**src/rtl/coin_eject_sequencer.sv**
```systemverilog
// Coin eject sequencer: takes one change vector per vend and pulses the tube
// solenoids one coin at a time, quarters first, with an empty-tube abort path.
module coin_eject_sequencer #(
    parameter int PULSE_CYCLES = 4,
    parameter int GAP_CYCLES   = 2,
    parameter int CNT_W        = 4
) (
    input  logic       clk,
    input  logic       rst_n,
    input  logic       in_valid,
    output logic       in_ready,
    input  logic [3:0] quarters,
    input  logic [2:0] dimes,
    input  logic [2:0] nickels,
    input  logic [2:0] pennies,
    input  logic [3:0] tube_empty,
    input  logic       fault_clr,
    output logic [3:0] eject,
    output logic       busy,
    output logic       done,
    output logic       fault,
    output logic [1:0] fault_coin,
    output logic [5:0] coins_left
);

    localparam logic [CNT_W-1:0] PULSE_LOAD = CNT_W'(PULSE_CYCLES - 1);
    localparam logic [CNT_W-1:0] GAP_LOAD   = CNT_W'(GAP_CYCLES - 1);

    localparam logic [1:0] COIN_Q = 2'd3;
    localparam logic [1:0] COIN_D = 2'd2;
    localparam logic [1:0] COIN_N = 2'd1;
    localparam logic [1:0] COIN_P = 2'd0;

    typedef enum logic [2:0] {
        S_IDLE,
        S_SELECT,
        S_PULSE,
        S_GAP,
        S_DONE,
        S_FAULT
    } state_t;

    state_t           state;
    logic [3:0]       q_cnt;
    logic [2:0]       d_cnt;
    logic [2:0]       n_cnt;
    logic [2:0]       p_cnt;
    logic [1:0]       sel;
    logic [CNT_W-1:0] timer;
    logic [1:0]       pick;
    logic [5:0]       in_total;

    function automatic logic [3:0] coin_mask(input logic [1:0] coin);
        return 4'b0001 << coin;
    endfunction

    // Highest remaining denomination; only meaningful while some count is nonzero.
    always_comb begin
        pick = COIN_P;
        if (q_cnt != 4'd0) begin
            pick = COIN_Q;
        end else if (d_cnt != 3'd0) begin
            pick = COIN_D;
        end else if (n_cnt != 3'd0) begin
            pick = COIN_N;
        end
    end

    assign in_total = 6'(quarters) + 6'(dimes) + 6'(nickels) + 6'(pennies);

    assign in_ready = (state == S_IDLE);
    assign busy     = (state != S_IDLE);

    always_ff @(posedge clk or negedge rst_n) begin
        if (!rst_n) begin
            state      <= S_IDLE;
            q_cnt      <= 4'd0;
            d_cnt      <= 3'd0;
            n_cnt      <= 3'd0;
            p_cnt      <= 3'd0;
            sel        <= COIN_P;
            timer      <= '0;
            eject      <= 4'b0000;
            done       <= 1'b0;
            fault      <= 1'b0;
            fault_coin <= 2'd0;
            coins_left <= 6'd0;
        end else begin
            done <= 1'b0;
            case (state)
                S_IDLE: begin
                    if (in_valid) begin
                        q_cnt      <= quarters;
                        d_cnt      <= dimes;
                        n_cnt      <= nickels;
                        p_cnt      <= pennies;
                        coins_left <= in_total;
                        if (in_total == 6'd0) begin
                            state <= S_DONE;
                            done  <= 1'b1;
                        end else begin
                            state <= S_SELECT;
                        end
                    end
                end

                S_SELECT: begin
                    sel <= pick;
                    if (tube_empty[pick]) begin
                        state      <= S_FAULT;
                        fault      <= 1'b1;
                        fault_coin <= pick;
                        q_cnt      <= 4'd0;
                        d_cnt      <= 3'd0;
                        n_cnt      <= 3'd0;
                        p_cnt      <= 3'd0;
                        coins_left <= 6'd0;
                    end else begin
                        state <= S_PULSE;
                        timer <= PULSE_LOAD;
                        eject <= coin_mask(pick);
                    end
                end

                S_PULSE: begin
                    if (timer == '0) begin
                        // Coin is committed once its pulse completes.
                        state      <= S_GAP;
                        timer      <= GAP_LOAD;
                        eject      <= 4'b0000;
                        coins_left <= coins_left - 6'd1;
                        case (sel)
                            COIN_Q:  q_cnt <= q_cnt - 4'd1;
                            COIN_D:  d_cnt <= d_cnt - 3'd1;
                            COIN_N:  n_cnt <= n_cnt - 3'd1;
                            default: p_cnt <= p_cnt - 3'd1;
                        endcase
                    end else begin
                        timer <= timer - 1'b1;
                    end
                end

                S_GAP: begin
                    if (timer == '0) begin
                        if (coins_left == 6'd0) begin
                            state <= S_DONE;
                            done  <= 1'b1;
                        end else begin
                            state <= S_SELECT;
                        end
                    end else begin
                        timer <= timer - 1'b1;
                    end
                end

                S_DONE: begin
                    state <= S_IDLE;
                end

                S_FAULT: begin
                    // A vector presented alongside the clear is deliberately dropped.
                    if (fault_clr) begin
                        state      <= S_IDLE;
                        fault      <= 1'b0;
                        fault_coin <= 2'd0;
                    end
                end

                default: begin
                    state <= S_IDLE;
                    eject <= 4'b0000;
                end
            endcase
        end
    end

endmodule

```
**config.mk**
```make
export PLATFORM = ihp-sg13g2
export DESIGN_NAME = coin_eject_sequencer
export DESIGN_NICKNAME = d
export VERILOG_FILES = /design/src/rtl/coin_eject_sequencer.sv
export SDC_FILE = /design/constraint.sdc
export NUM_CORES = 1
export LEC_CHECK = 0
export BUFFER_PORTS_ARGS = -buffer_cell sg13g2_buf_4
export CORE_UTILIZATION = 59
export CTS_CLUSTER_DIAMETER = 120
export DETAILED_ROUTE_END_ITERATION = 8
export PLACE_DENSITY = 0.92
export SYNTH_ARGS = -nofsm -noshare
export SYNTH_HDL_FRONTEND = slang
export SYNTH_SLANG_ARGS = --single-unit
export TNS_END_PERCENT = 50
```
**constraint.sdc**
```tcl
create_clock -name clk -period 1.9 [get_ports clk]
set_input_delay 0.19 -clock clk [delete_from_list [all_inputs] [get_ports clk]]
set_output_delay 0.19 -clock clk [all_outputs]
set_load 0.02 [all_outputs]
```
# After elaboration in Yosys (flattened, before gate mapping)

Cells that the tools add are included.

Bits in registers: 33
Latch bits: 0
RAM bits: 0
Bits in read-only memories: 0
Input bits: 21
Output and inout bits: 16
Logic and storage cells: 109
Memories kept: 0

Add/sub/neg operators: 8
$mul: 0
Divide/modulo/power cells: 0
Magnitude comparators: 1
Equality and inequality tests: 18
Shifts and indexed selects: 1
Mux-type cells: 49
Bitwise operators: 1
Reduce and logical (&&, ||, !) cells: 20

Operators by type and width:

| kind                                                | number |
|---|---|
| 2-to-1 mux 3 bit                                    | 14 |
| 2-to-1 mux 4 bit                                    | 9 |
| case mux 4 bit (3 select lines)                     | 3 |
| != test 2 bit, second input constant                | 10 |
| 2-to-1 mux 6 bit                                    | 3 |
| case mux 3 bit (3 select lines)                     | 2 |
| case mux 6 bit (3 select lines)                     | 1 |
| case mux 3 bit (5 select lines)                     | 1 |
| AND reduction 5 bit                                 | 3 |
| nonzero test 3 bit                                  | 5 |
| logical NOT 6 bit                                   | 2 |
| AND reduction 3 bit                                 | 3 |
| 2-to-1 mux 1 bit                                    | 8 |
| 2-to-1 mux 2 bit                                    | 4 |
| AND reduction 4 bit                                 | 2 |
| subtractor 4 x 1 -> 4 bit, second input constant    | 2 |
| adder 5 x 3 -> 6 bit                                | 1 |
| adder 6 x 3 -> 6 bit                                | 1 |
| equality test 3 x 2 -> 1 bit, second input constant | 2 |
| equality test 3 bit, second input constant          | 2 |
| subtractor 3 x 1 -> 3 bit, second input constant    | 2 |
| subtractor 6 x 1 -> 6 bit, second input constant    | 1 |
| adder 4 x 3 -> 5 bit                                | 1 |
| equality test 2 bit, second input constant          | 2 |
| 13 further kinds                                    | 14 |

# Longest topological paths before layout

Gate-level depths: netlist of the first run.

Depth after elaboration: 8
Depth in mapped cells: 9
Gate-level depth less buffers: 7

# Worst setup path before layout of the first run

OpenSTA, ideal clock, no wires.

Kind: register -> register
From: reg n_cnt[0]
To: reg eject[0]
Setup time: 0.122 ns
Arrival: 1.187 ns
Data required time: 1.778 ns
Path slack: 0.591 ns
Stages on the path, launching flop included: 8
Path buffers: 0
Clock period less this slack: 1.309 ns
Cell sequence: dfrbpq_1 nor3_2 mux2_1 mux2_2 a21oi_2 a21oi_1 nor2_1 mux2_1

Cells in the longest elaborated chain, start to end: 8
Elaborated cells on any way between the ends: 11
Those cells by class: eq/ne (1); shift (1); mux (7); reduce/logical (2)

RTL lines:

| what                                   | RTL line | RTL |
|---|---|---|
| from (decl)                            | 46       | `logic [2:0] n_cnt;` |
| from (signal assigned)                 | 95       | `n_cnt <= nickels;` |
| from (signal assigned)                 | 135      | `COIN_N: n_cnt <= n_cnt - 3'd1;` |
| nonzero test 3 bit (*)                 | 64       | `end else if (n_cnt != 3'd0) begin` |
| 2-to-1 mux 1 bit (*)                   | 64       |  |
| 2-to-1 mux 2 bit (*)                   | 62       | `end else if (d_cnt != 3'd0) begin` |
| 2-to-1 mux 2 bit (*)                   | 60       | `if (q_cnt != 4'd0) begin` |
| binary-select mux 1 bit (select 2 bit) | 109      | `if (tube_empty[pick]) begin` |
| 2-to-1 mux 1 bit (implied by the code) | 109      |  |
| != test 2 bit (no line)                | -        |  |
| AND reduction 3 bit (no line)          | -        |  |
| to (signal assigned)                   | 121      | `eject <= coin_mask(pick);` |
| to (decl)                              | 18       | `output logic [3:0] eject,` |

Mark *: on every way between the ends. The rest lies on a longest branch, timed or not. The select of a mux whose other input is x is not followed.
A chain may end at the register's enable or synchronous reset.

# Worst setup path in the final report of the first run

From: reg n_cnt[0]
To: reg coins_left[4]

Cells in the longest elaborated chain, start to end: 8

RTL lines:

| what                                   | RTL line | RTL |
|---|---|---|
| nonzero test 3 bit                     | 64       |  |
| 2-to-1 mux 1 bit                       | 64       |  |
| 2-to-1 mux 2 bit                       | 62       |  |
| 2-to-1 mux 2 bit                       | 60       |  |
| binary-select mux 1 bit (select 2 bit) | 109      |  |
| 2-to-1 mux 1 bit (implied by the code) | 109      |  |
| != test 2 bit (no line)                | -        |  |
| AND reduction 4 bit (no line)          | -        |  |
| to (signal assigned)                   | 97       | `coins_left <= in_total;` |
| to (signal assigned)                   | 131      | `coins_left <= coins_left - 6'd1;` |
| to (decl)                              | 23       | `output logic [5:0] coins_left` |

Every way passes these cells. The select of a mux whose other input is x is not followed.

==> summary by stage, run 1 <==
Outcome
The run finished with clean final reports.

Synthesis
After technology mapping, the gate count stands at 335. The sequential element share of the synthesized area is 35.7%. The average instance in the mapped netlist occupies 13.5 µm². The cell accounting for the most synthesized area is dfrbpq_1.

When the netlist entered floorplanning its net count stood at 356. The number of warnings issued by yosys is 1. The register bit count reported by yosys is 33.

After synthesis, the cell types taking the most area are dfrbpq_1, o21ai_1, a21oi_1. The top cell type by area accounts for 35.7% of the synthesized area. The cell area after synthesis is 4520 µm².

The post-synthesis cell type count is 34. The prevailing post-synth register cell is dfrbpq_1.

Clock tree
The cell chosen for the clock root is buf_4. The clock transition at the registers of the reported paths is 0.04 ns. The setup fix buffers added after clock tree synthesis is 0. The CTS tree is built. The latest clock arrival within the worst-skew pair is 0.23 ns. The post-cts repair resize count is 0. Buffers inserted to repair hold after CTS numbered 0. CTS built an H-tree with a depth of 3.

The buffer depth of the longest clock path is 2. The total clock buffers created by CTS is 9. The count of clock tree sinks is 33.

Setup path
The biggest fanout along the worst timing path is 8. The endpoint of the worst-slack reg-to-reg timing path is coins_left[4]. The nature of the critical path startpoint is a register. For the worst flop-to-flop path, the logic depth is 8. The startpoint identified for the worst register-to-register timing path is n_cnt[0]. The arrival time of data at the critical path endpoint is 1.75 ns. The worst setup path category is register to register.

The required time of the critical path is 2.01 ns. The kind of end point of the critical path is a register. Setup slack on the worst reg-to-reg path comes out at 0.26 ns.

STA
The share of the clock period used by the worst path after layout is 86.1%. The highest clock rate is 611 MHz. The max-fanout violation count is 0. The setup TNS is 0 ns. The worst slew slack as a fraction of its limit is 85.4%. The max-slew violation total from the final report came to 0.

Setup repair after global routing left no endpoint under its margin. The tightest hold path in the finished design has a slack of 0.160 ns. The number of endpoints with negative hold slack in the final report is 0. The clock skew is 0.00450 ns. The clock period minus worst slack is 1.64 ns. Setup violations remaining at the end of the flow were counted as 0.

The worst-margin pin slew is 0.365 ns.

Detailed routing
After the first detailed-routing iteration, the DRC count stood at 172. For this run, design rule violations remaining after detail routing come to 0. The via count normalized by instance count is 6.57. For this block, the via count after detailed routing is 2,582. The remaining antenna violation count after routing is 0.

Summed over all layers, the routed wires come to 9230 µm. Before antenna repair, the detailed router went through 4 iterations. The detailed-route wire length per cell is 23.5 µm.

Floorplanning
The initial standard-cell utilization of the core is 62.6%. The die footprint is 15,000 µm². The width of the chip is 123 µm. The design received a total of 0 well taps at floorplan. The floorplan step set the die height to 123 µm.

Row generation in the floorplan step produced 22 rows. The top-level port count is 37. In this run the standard cell core region covers 7220 µm².

Layout
The final layout net count is 409. The area taken by flip-flops and latches is 1620 µm². After filler insertion, the fill cell instance count of the layout stands at 348. The repair_antennas step left the layout with diodes totalling 0. The area occupied by multi-input gates is 2670 µm². Compared with the post-synthesis result, the final layout area differs by 15.3%.

The fraction of final layout cells sized beyond drive strength 1 is 13.2%. Cells fill 72.2% of the core in the end.

Worst hold path
The worst hold path depth is 3. The launch point of the worst hold path is quarters[1]. The worst hold path terminates at q_cnt[1]. The min-delay analysis places its worst path in the category input port to register.

GRT
Entering global routing, the biggest net connects 9 pins. The total congestion overflow is 0. The number of antenna violations at the first check in global routing is 0. The number of global-route vias before repair came to 2,570. The all-layer global routing usage is 8.58%.

The first global-routing pass estimated 15,100 µm of wire.

Place
The HPWL after detailed placement is 7270 µm. At the end of routability-driven placement, the weighted congestion stood at 0.516. Buffers placed on the I/O ports in this run total 36.

Power and ir drop
The power per cell area is 637 nW/µm². For this design the static power due to leakage is 156 nW. VDD sags by at most 5.77 mV.

Flow run
Max-cap violations in this run came to 0.
[state kept, by name, summed over array words and instances (netlist names)]
register and count:
q_cnt 4, fault 1, d_cnt 3, n_cnt 3, state 3, sel 2, fault_coin 2, eject 4
timer 4, done 1, coins_left 6
[per-stage QoR]
step	area [µm²]	instances	setup WS [ns]	total power, mW
6_report	5210	393	0.263	3.32
5_1_grt	5210	393	0.152	3.54
4_1_cts	5210	393	0.276	3.31
3_5_place_dp	5050	377	0.298	2.94
3_3_place_gp	5050	377	0.383	2.90
2_1_floorplan	4520	335	0.591	2.52
[kinds of logic after synthesis]
group | synth area share, %
AOI/OAI and AO/OA | 22.6
xor gates and xnor gates | 5.78
and+or+nand+nor | 27.6
buffers and inverters | 5.34
muxes | 2.85
DFF | 35.7
[worst max-delay path, cell delays in order (launching register included)]
cell      delay (ns)
dfrbpq_1        0.22
nor3_2          0.20
mux2_1          0.21
mux2_2          0.16
a21oi_1         0.14
or2_1           0.22
buf_1           0.21
a22oi_1         0.12
nand3_1         0.05
[per-layer routing]
metal	vias up	track usage (%)	wire, µm
Metal4	6	0.553	475
Metal5	-	0	8
Metal3	96	12.2	3890
Metal1	1315	-	-
Metal2	1165	23.1	4860
[cells in the final DEF (no fill, tap or decap), drive strengths merged]
master	count
buf	61
o21ai	38
nand2	36
dfrbpq	33
a21oi	33
nor2	31
inv	30
a22oi	22
xnor2	14
nor3	14
nand3	12
and2	10
or2	9
nor2b	8
mux2	7
or3	6
a21o	5
a221oi	5
xor2	4
nand2b	4
and3	4
nor4	3
or4	2
nand4	1
nand3b	1
[cells in the mapped netlist (2+ instances only)]
master	n
or4_1	2
or2_1	9
nand2b_1	4
buf_8	2
and2_1	10
mux2_1	6
nor2b_1	8
nor4_2	2
inv_1	23
nand2_1	36
buf_2	2
buf_1	5
nor3_1	13
and3_1	4
or3_1	5
nor2_1	30
xnor2_1	14
a22oi_1	22
a21o_1	5
a221oi_1	5
o21ai_1	38
a21oi_1	32
nand3_1	12
xor2_1	4
dfrbpq_1	33
[area by class of cell]
class	count	share of cell area, %
Multi-Input combinational cell	269	51.1
Clock buffer	9	2.51
Clock inverter	7	0.731
Timing Repair Buffer	52	12.2
Inverter	23	2.40
Sequential cell	33	31.0
[report_power, final]
group	internal (mW)	total (mW)	switching (mW)
clock network	0.184	0.364	0.179
logic	0.592	1.46	0.869
registers	1.32	1.50	0.182
total	2.09	3.32	1.23
[worst max path at each step]
stage               startpoint       endpoint  slack [ns]  depth (start not counted)
detailed placement    n_cnt[0]  coins_left[4]        0.30                          8
global placement      n_cnt[0]  coins_left[4]        0.38                          8
floorplan             n_cnt[0]       eject[0]        0.59                          7
finish                n_cnt[0]  coins_left[4]        0.26                          8
global route          n_cnt[0]  coins_left[4]        0.15                          8
CTS                   n_cnt[0]  coins_left[4]        0.28                          8
(Power assumes the default switching activity.)
==> inputs of run 2 (changes only) <==
- CELL_PAD_IN_SITES_DETAIL_PLACEMENT: unset -> 2
- CELL_PAD_IN_SITES_GLOBAL_PLACEMENT: unset -> 2
- CORE_UTILIZATION: 59 -> 37
- RECOVER_POWER: unset -> 50
==> summary by stage, run 2 (synthesis results as in run 1) <==
Outcome
The flow ran to the end, and the final reports show no timing, DRC or antenna violations.

Power and ir drop
The completed layout was analyzed and its total power is 3.41 mW. In this run the power spent charging and discharging nets is 1.33 mW. The internal portion of the total power is 2.08 mW. In this run the static leakage power is 413 nW. The part of the total power dissipated in combinational logic is 45.0%.

The power per cell area is 657 nW/µm². The switching share of power is 38.9%. IR analysis of the VDD net gives a maximum drop of 5.30 mV. The part of the power in registers is 44.1%. The clock share of power is 10.9%.

STA
Hold timing on the final database bottoms out at a slack of 0.175 ns. The max-slew violation total from the final report came to 0. For the pin with the worst max-slew slack, the measured transition is 0.411 ns. Setup repair after global routing left no endpoint under its margin.

The final setup violation count is 0. The number of endpoints with negative hold slack in the final report came to 0. For the final database, setup skew stands at 0.00669 ns. The worst path uses 86.4% of the clock period. The highest clock rate is 609 MHz.

The max-fanout violation count is 0. The worst path needs 1.64 ns of the cycle, external delays included. The worst slew slack as a fraction of its limit is 83.6%. Setup total negative slack on the finished layout was measured at 0 ns.

Setup path
The worst setup path is launched from a register. Counting cells, the worst reg-to-reg path comes to 8. The slack of the worst reg-to-reg path is 0.26 ns. On the critical path the largest part of the delay comes from simple AND/OR/NAND/NOR gates. The worst setup path is of the register to register kind. The worst-path cell with the longest stage delay is dfrbpq_1.

In this run the critical register-to-register path is captured at q_cnt[2]. The biggest fanout along the worst timing path is 7. The critical path buffer and inverter count is 1. The worst setup path is captured at a register. The delay of the slowest critical-path stage is 0.22 ns. The arrival time of data at the critical path endpoint is 1.73 ns. The required time of the critical path is 1.99 ns. The worst register-to-register path begins at n_cnt[0]. The signal on the critical path passes through nor3_2 > mux2_1 > mux2_2 > a21oi_1 > or2_1 > buf_1 > o21ai_1 > a22oi_1.

Layout
The fraction of final layout cells sized beyond drive strength 1 is 10.8%. The repair_antennas step left the layout with diodes totalling 0. The final layout net count is 414. Cells fill 44.6% of the core in the end. The register with the most flip-flops in the layout has 6 of them.

Compared with the post-synthesis result, the final layout area differs by 14.6%. The register with the most flip-flops is coins_left. Leaving out fill and tap cells, the most frequent cell in the layout is o21ai_1.

In the layout the commonest cells are o21ai_1, nand2_1, buf_4.

Clock tree
The count of clock tree sinks is 33. The buffer depth of the longest clock path is 2. For this design, the CTS-stage hold fixing added 0 buffers. The CTS tree is built. The root buffer cell chosen for the clock tree is buf_4. Clock-pin slew was measured on the worst setup and hold paths at 0.04 ns. The number of clock buffers added by TritonCTS is 9. The latest clock arrival within the worst-skew pair is 0.23 ns. CTS built an H-tree with a depth of 3. The setup fix buffers added after clock tree synthesis is 0. The post-cts repair resize count is 0.

GRT
The total congestion overflow is 0. The first-pass GRT wire length is 18,600 µm. Entering global routing, the biggest net connects 9 pins. For this run, the total global-route usage over all layers was measured as 7.65%. The number of global-route vias before repair was 2,797. The number of antenna violations at the first check in global routing is 0.

Detailed routing
For this run, design rule violations remaining after detail routing come to 0. The remaining antenna violation count after routing is 0. The count of routing violations after the opening detailed-route iteration is 189. The detailed-router iteration count before antenna repair is 4. The total via count in the routed design is 2,631.

The detailed-route wire length per cell is 28.7 µm. The via count normalized by instance count is 6.61. The routed design has 11,400 µm of wire.

Floorplanning
The core region is 11,600 µm². The die is 146 µm wide. Row generation in the floorplan step produced 28 rows.

The number of well taps is 0. The die footprint is 21,200 µm². The initial standard-cell utilization of the core is 38.9%.

The chip height is 146 µm. The top-level port count is 37.

Worst hold path
The launch point of the worst hold path is quarters[1]. The destination of the worst hold path is q_cnt[1]. Along the worst hold path, the cell count comes to 3. The path class of the tightest hold or removal check is input port to register.

Place
The count of buffers added on input and output ports is 36. The HPWL after detailed placement is 9030 µm. The final RePlAce weighted congestion is 0.493.

Flow run
Across the run, the number of max-cap violations was 0.
run 2: changes by cell type in the layout (fill, tap and decap cells not counted):
| cell | change |
|---|---|
| buf_1 | +14 |
| buf_4 | -9 |
run 2: layout make-up:
class                   instances  area, µm²
fillers                       820       6450
multi-input cells             269       2670
flip-flops and latches         33       1620
repair buffers                 57        610
clock buffers                   9        131
inverters                      23        125
clock inverters                 7       38.1
run 2: power groups by stage:
stage	Sequential [mW]	Combinational (mW)	Clock (mW)
3_5_place_dp	1.51	1.53	0
2_1_floorplan	1.51	1.01	0
3_3_place_gp	1.50	1.47	0
5_1_grt	1.53	1.71	0.419
6_report	1.50	1.53	0.372
4_1_cts	1.50	1.56	0.381
run 2: per-stage QoR:
| stage | setup WS [ns] | std cells | cell area (µm²) |
|---|---|---|---|
| finish | 0.258 | 398 | 5190 |
| detailed placement | 0.312 | 382 | 5080 |
| CTS | 0.257 | 398 | 5250 |
| floorplan | 0.591 | 335 | 4520 |
| global placement | 0.382 | 382 | 5080 |
| global route | 0.115 | 398 | 5190 |
run 2: how the worst max path moves through the flow:
| stage | startpoint | end | cells past startpoint |
|---|---|---|---|
| 2_1_floorplan | n_cnt[0] | eject[0] | 7 |
| 3_3_place_gp | n_cnt[0] | d_cnt[1] | 8 |
| 3_5_place_dp | n_cnt[0] | d_cnt[1] | 8 |
| 4_1_cts | n_cnt[0] | q_cnt[2] | 8 |
| 5_1_grt | n_cnt[0] | q_cnt[2] | 8 |
| 6_report | n_cnt[0] | q_cnt[2] | 8 |
run 2: layer usage:
layer / part of all wire, % / GRT usage (%) / up-vias / routed length, µm
Metal5: 0.018 / 0 / - / 2
Metal4: 2.5 / 0.174 / 2 / 280
Metal3: 41 / 10.6 / 37 / 4700
Metal2: 56 / 21.3 / 1262 / 6450
Metal1: - / - / 1330 / -
run 2: tightest hold or removal path, cell delays in order:
cell	delay, ns
buf_4	0.07
nand2_1	0.05
a22oi_1	0.06
==> inputs of run 3 (changes only) <==
- CORE_UTILIZATION: 37 -> 33
- CTS_CLUSTER_DIAMETER: 120 -> 40
- CTS_CLUSTER_SIZE: unset -> 8
- PLACE_DENSITY: 0.92 -> 0.87
- clock period: 1.9 -> 1.4 ns (I/O delays scaled with it)
==> summary by stage, run 3 (synthesis results as in run 1) <==
Outcome
The run finished with clean final reports.

STA
The worst slew slack as a fraction of its limit is 90.0%. The max-slew violation total from the final report is 0. Setup violations remaining at the end of the flow were counted as 0. Static timing analysis puts the maximum clock frequency at 753 MHz. The share of the clock period used by the worst path after layout is 94.8%. At the pin with the least slew margin, the transition time is 0.251 ns. The clock period minus worst slack is 1.33 ns. The post-route worst hold slack is 0.103 ns. Setup repair after global routing could not meet its margin everywhere.

The max-fanout violation count is 0. The number of endpoints with negative hold slack in the final report is 0. The clock skew is 0.00732 ns.

Setup path
The origin of the critical flop-to-flop path is timer[0]. Across all register-to-register paths, the minimum setup slack is 0.07 ns. At the worst endpoint, the required time is 1.50 ns. The arrival time of data at the critical path endpoint is 1.43 ns. The worst setup path category is register to register. The endpoint identified for the worst register-to-register timing path is q_cnt[0]. The number of cells on the worst reg-to-reg path is 8. The biggest fanout along the worst timing path is 7. The worst setup path is captured at a register.

The worst setup path is launched from a register. The timing startpoint of the critical path is timer[0]. The most critical setup path has its endpoint at q_cnt[0].

Layout
The register with the most flip-flops is coins_left. The top cell types in the final layout, fill and taps aside, are buf_4, buf_1, o21ai_1. Summing all multi-input logic gate instances after layout gives 2670 µm².

The fraction of final layout cells sized beyond drive strength 1 is 13.5%. The total of fill cells in the finished design is 961. In the final layout, flip-flops and latches occupy 1620 µm².

The final layout contains 437 nets. The number of flip-flops in the largest register is 6. The antenna diode count is 0. The finished layout holds 421 standard cells, fillers aside. The area growth from synthesis to final layout is 20.1%. The design area is 5430 µm².

GRT
For this run the aggregate overflow at the end of global routing stands at 0. The pin count of the biggest net entering global routing is 9. The first global-routing pass estimated 19,100 µm of wire. The all-layer global routing usage is 7.14%. The number of global-route vias before repair came to 2,921. The number of antenna violations at the first check in global routing is 0.

Power and ir drop
The leakage power summed over all cells is 495 nW. Net switching is 38.1% of the power. The part of the power in registers is 41.5%. The clock share of power is 10.6%.

IR analysis of the VDD net gives a maximum drop of 12.3 mV. The switching power is 1.85 mW. The part of the total power dissipated in combinational logic is 47.9%.

The cell-internal power is 2.99 mW. For this design the ratio of total power to cell area is 891 nW/µm².

Floorplanning
The initial standard-cell utilization of the core is 34.2%. The die footprint is 23,100 µm². The area inside the core boundary is 13,200 µm². The width of the chip is 152 µm. For this design the top-level I/O count stands at 37. The chip height is 152 µm. The flow inserted 0 tap cells. The standard-cell row count is 30.

Clock tree
The latest clock arrival within the worst-skew pair is 0.24 ns. The H-tree was split into 3 levels. The clock passes through at most 2 buffers.

After clock tree synthesis, the clock-pin slew on the worst setup and hold paths is 0.04 ns. The number of clock buffers added by TritonCTS is 9. TritonCTS built the clock tree. The clock net in this run drives a total of 33 sinks. The cell chosen for the clock root is buf_4.

Detailed routing
The final wirelength is 11,800 µm. The detailed-router iteration count before antenna repair is 4. The wire length on Metal3 is 4880 µm. The detailed router finished its first iteration with 164 violations. In the final routing, the length of wire on Metal2 measures 6710 µm. The routed layout has 2,653 vias. The remaining antenna violation count after routing is 0. Summed over all nets, wire length on Metal4 after detailed routing comes to 217 µm. The via count normalized by instance count is 6.30. After detailed routing, the number of remaining DRC violations is 0. Dividing the detail-routed wire length by the instance count gives 28.1 µm.

Place
The post-detailed-placement cell area is 5240 µm². The HPWL after detailed placement is 9550 µm. The number of cells after detailed placement is 400. In this run the tool buffered the top-level ports with 36 buffer cells.

At the end of routability-driven placement, the weighted congestion stood at 0.493.

Worst hold path
The tightest min-delay check is of the input port to register type. In this run the most critical hold path is launched from quarters[2].

Flow run
Across the run, the number of max-cap violations was 0.
## run 3: timing repair
item | CTS | global route
resized for setup | 2 | 3
setup buffers | 2 | 3
cloned | 0 | 0
endpoints found under the setup margin | 6 | 13
hold buffers | 0 | 0
pin swaps | 1 | 2
## run 3: worst min path at each step
stage               endpoint  slack, ns  depth (start not counted)
2_1_floorplan  coins_left[0]       0.24                          0
3_3_place_gp           fault       0.28                          2
3_5_place_dp           fault       0.29                          2
4_1_cts             q_cnt[2]        0.1                          3
5_1_grt             q_cnt[2]       0.09                          3
6_report            q_cnt[2]       0.10                          3
## run 3: worst max-delay path: stages, from the launching register on
cell and delay (ns):
dfrbpq_1 0.24, nor4_2 0.20, a21oi_1 0.11, o21ai_1 0.12
a21oi_2 0.07, nor2_2 0.16, o21ai_1 0.10, buf_4 0.10
a22oi_1 0.09
## run 3: area by class of cell
type / instances / share of cell area, %
multi-input cells: 269 / 49.2
clock inverters: 7 / 0.702
repair buffers: 80 / 15.5
flip-flops and latches: 33 / 29.8
inverters: 23 / 2.31
clock buffers: 9 / 2.41
## run 3: power by group through the flow
stage	clock network (mW)	logic (mW)	registers, mW
3_3_place_gp	0	2.15	2.00
6_report	0.515	2.32	2.01
2_1_floorplan	0	1.37	2.05
3_5_place_dp	0	2.24	2.02
5_1_grt	0.567	2.59	2.05
4_1_cts	0.521	2.29	2.01
## run 3: metal layers
| layer | GRT usage, % | up-vias | share of wire, % |
|---|---|---|---|
| Metal2 | 19.0 | 1239 | 57 |
| Metal4 | 0.334 | 0 | 1.8 |
| Metal5 | 0 | - | 0 |
| Metal1 | - | 1374 | - |
| Metal3 | 10.3 | 40 | 41 |
## run 3: through the flow
step | worst slack, ns | setup TNS, ns | utilization (%) | power, mW
3_5_place_dp | -0.0397 | -0.130 | 39.6 | 4.26
2_1_floorplan | 0.0914 | 0 | - | 3.42
3_3_place_gp | 0.0380 | 0 | 39.6 | 4.15
4_1_cts | 0.0413 | 0 | 41.1 | 4.82
6_report | 0.0724 | 0 | 41.1 | 4.84
5_1_grt | -0.0183 | -0.0581 | 41.1 | 5.20
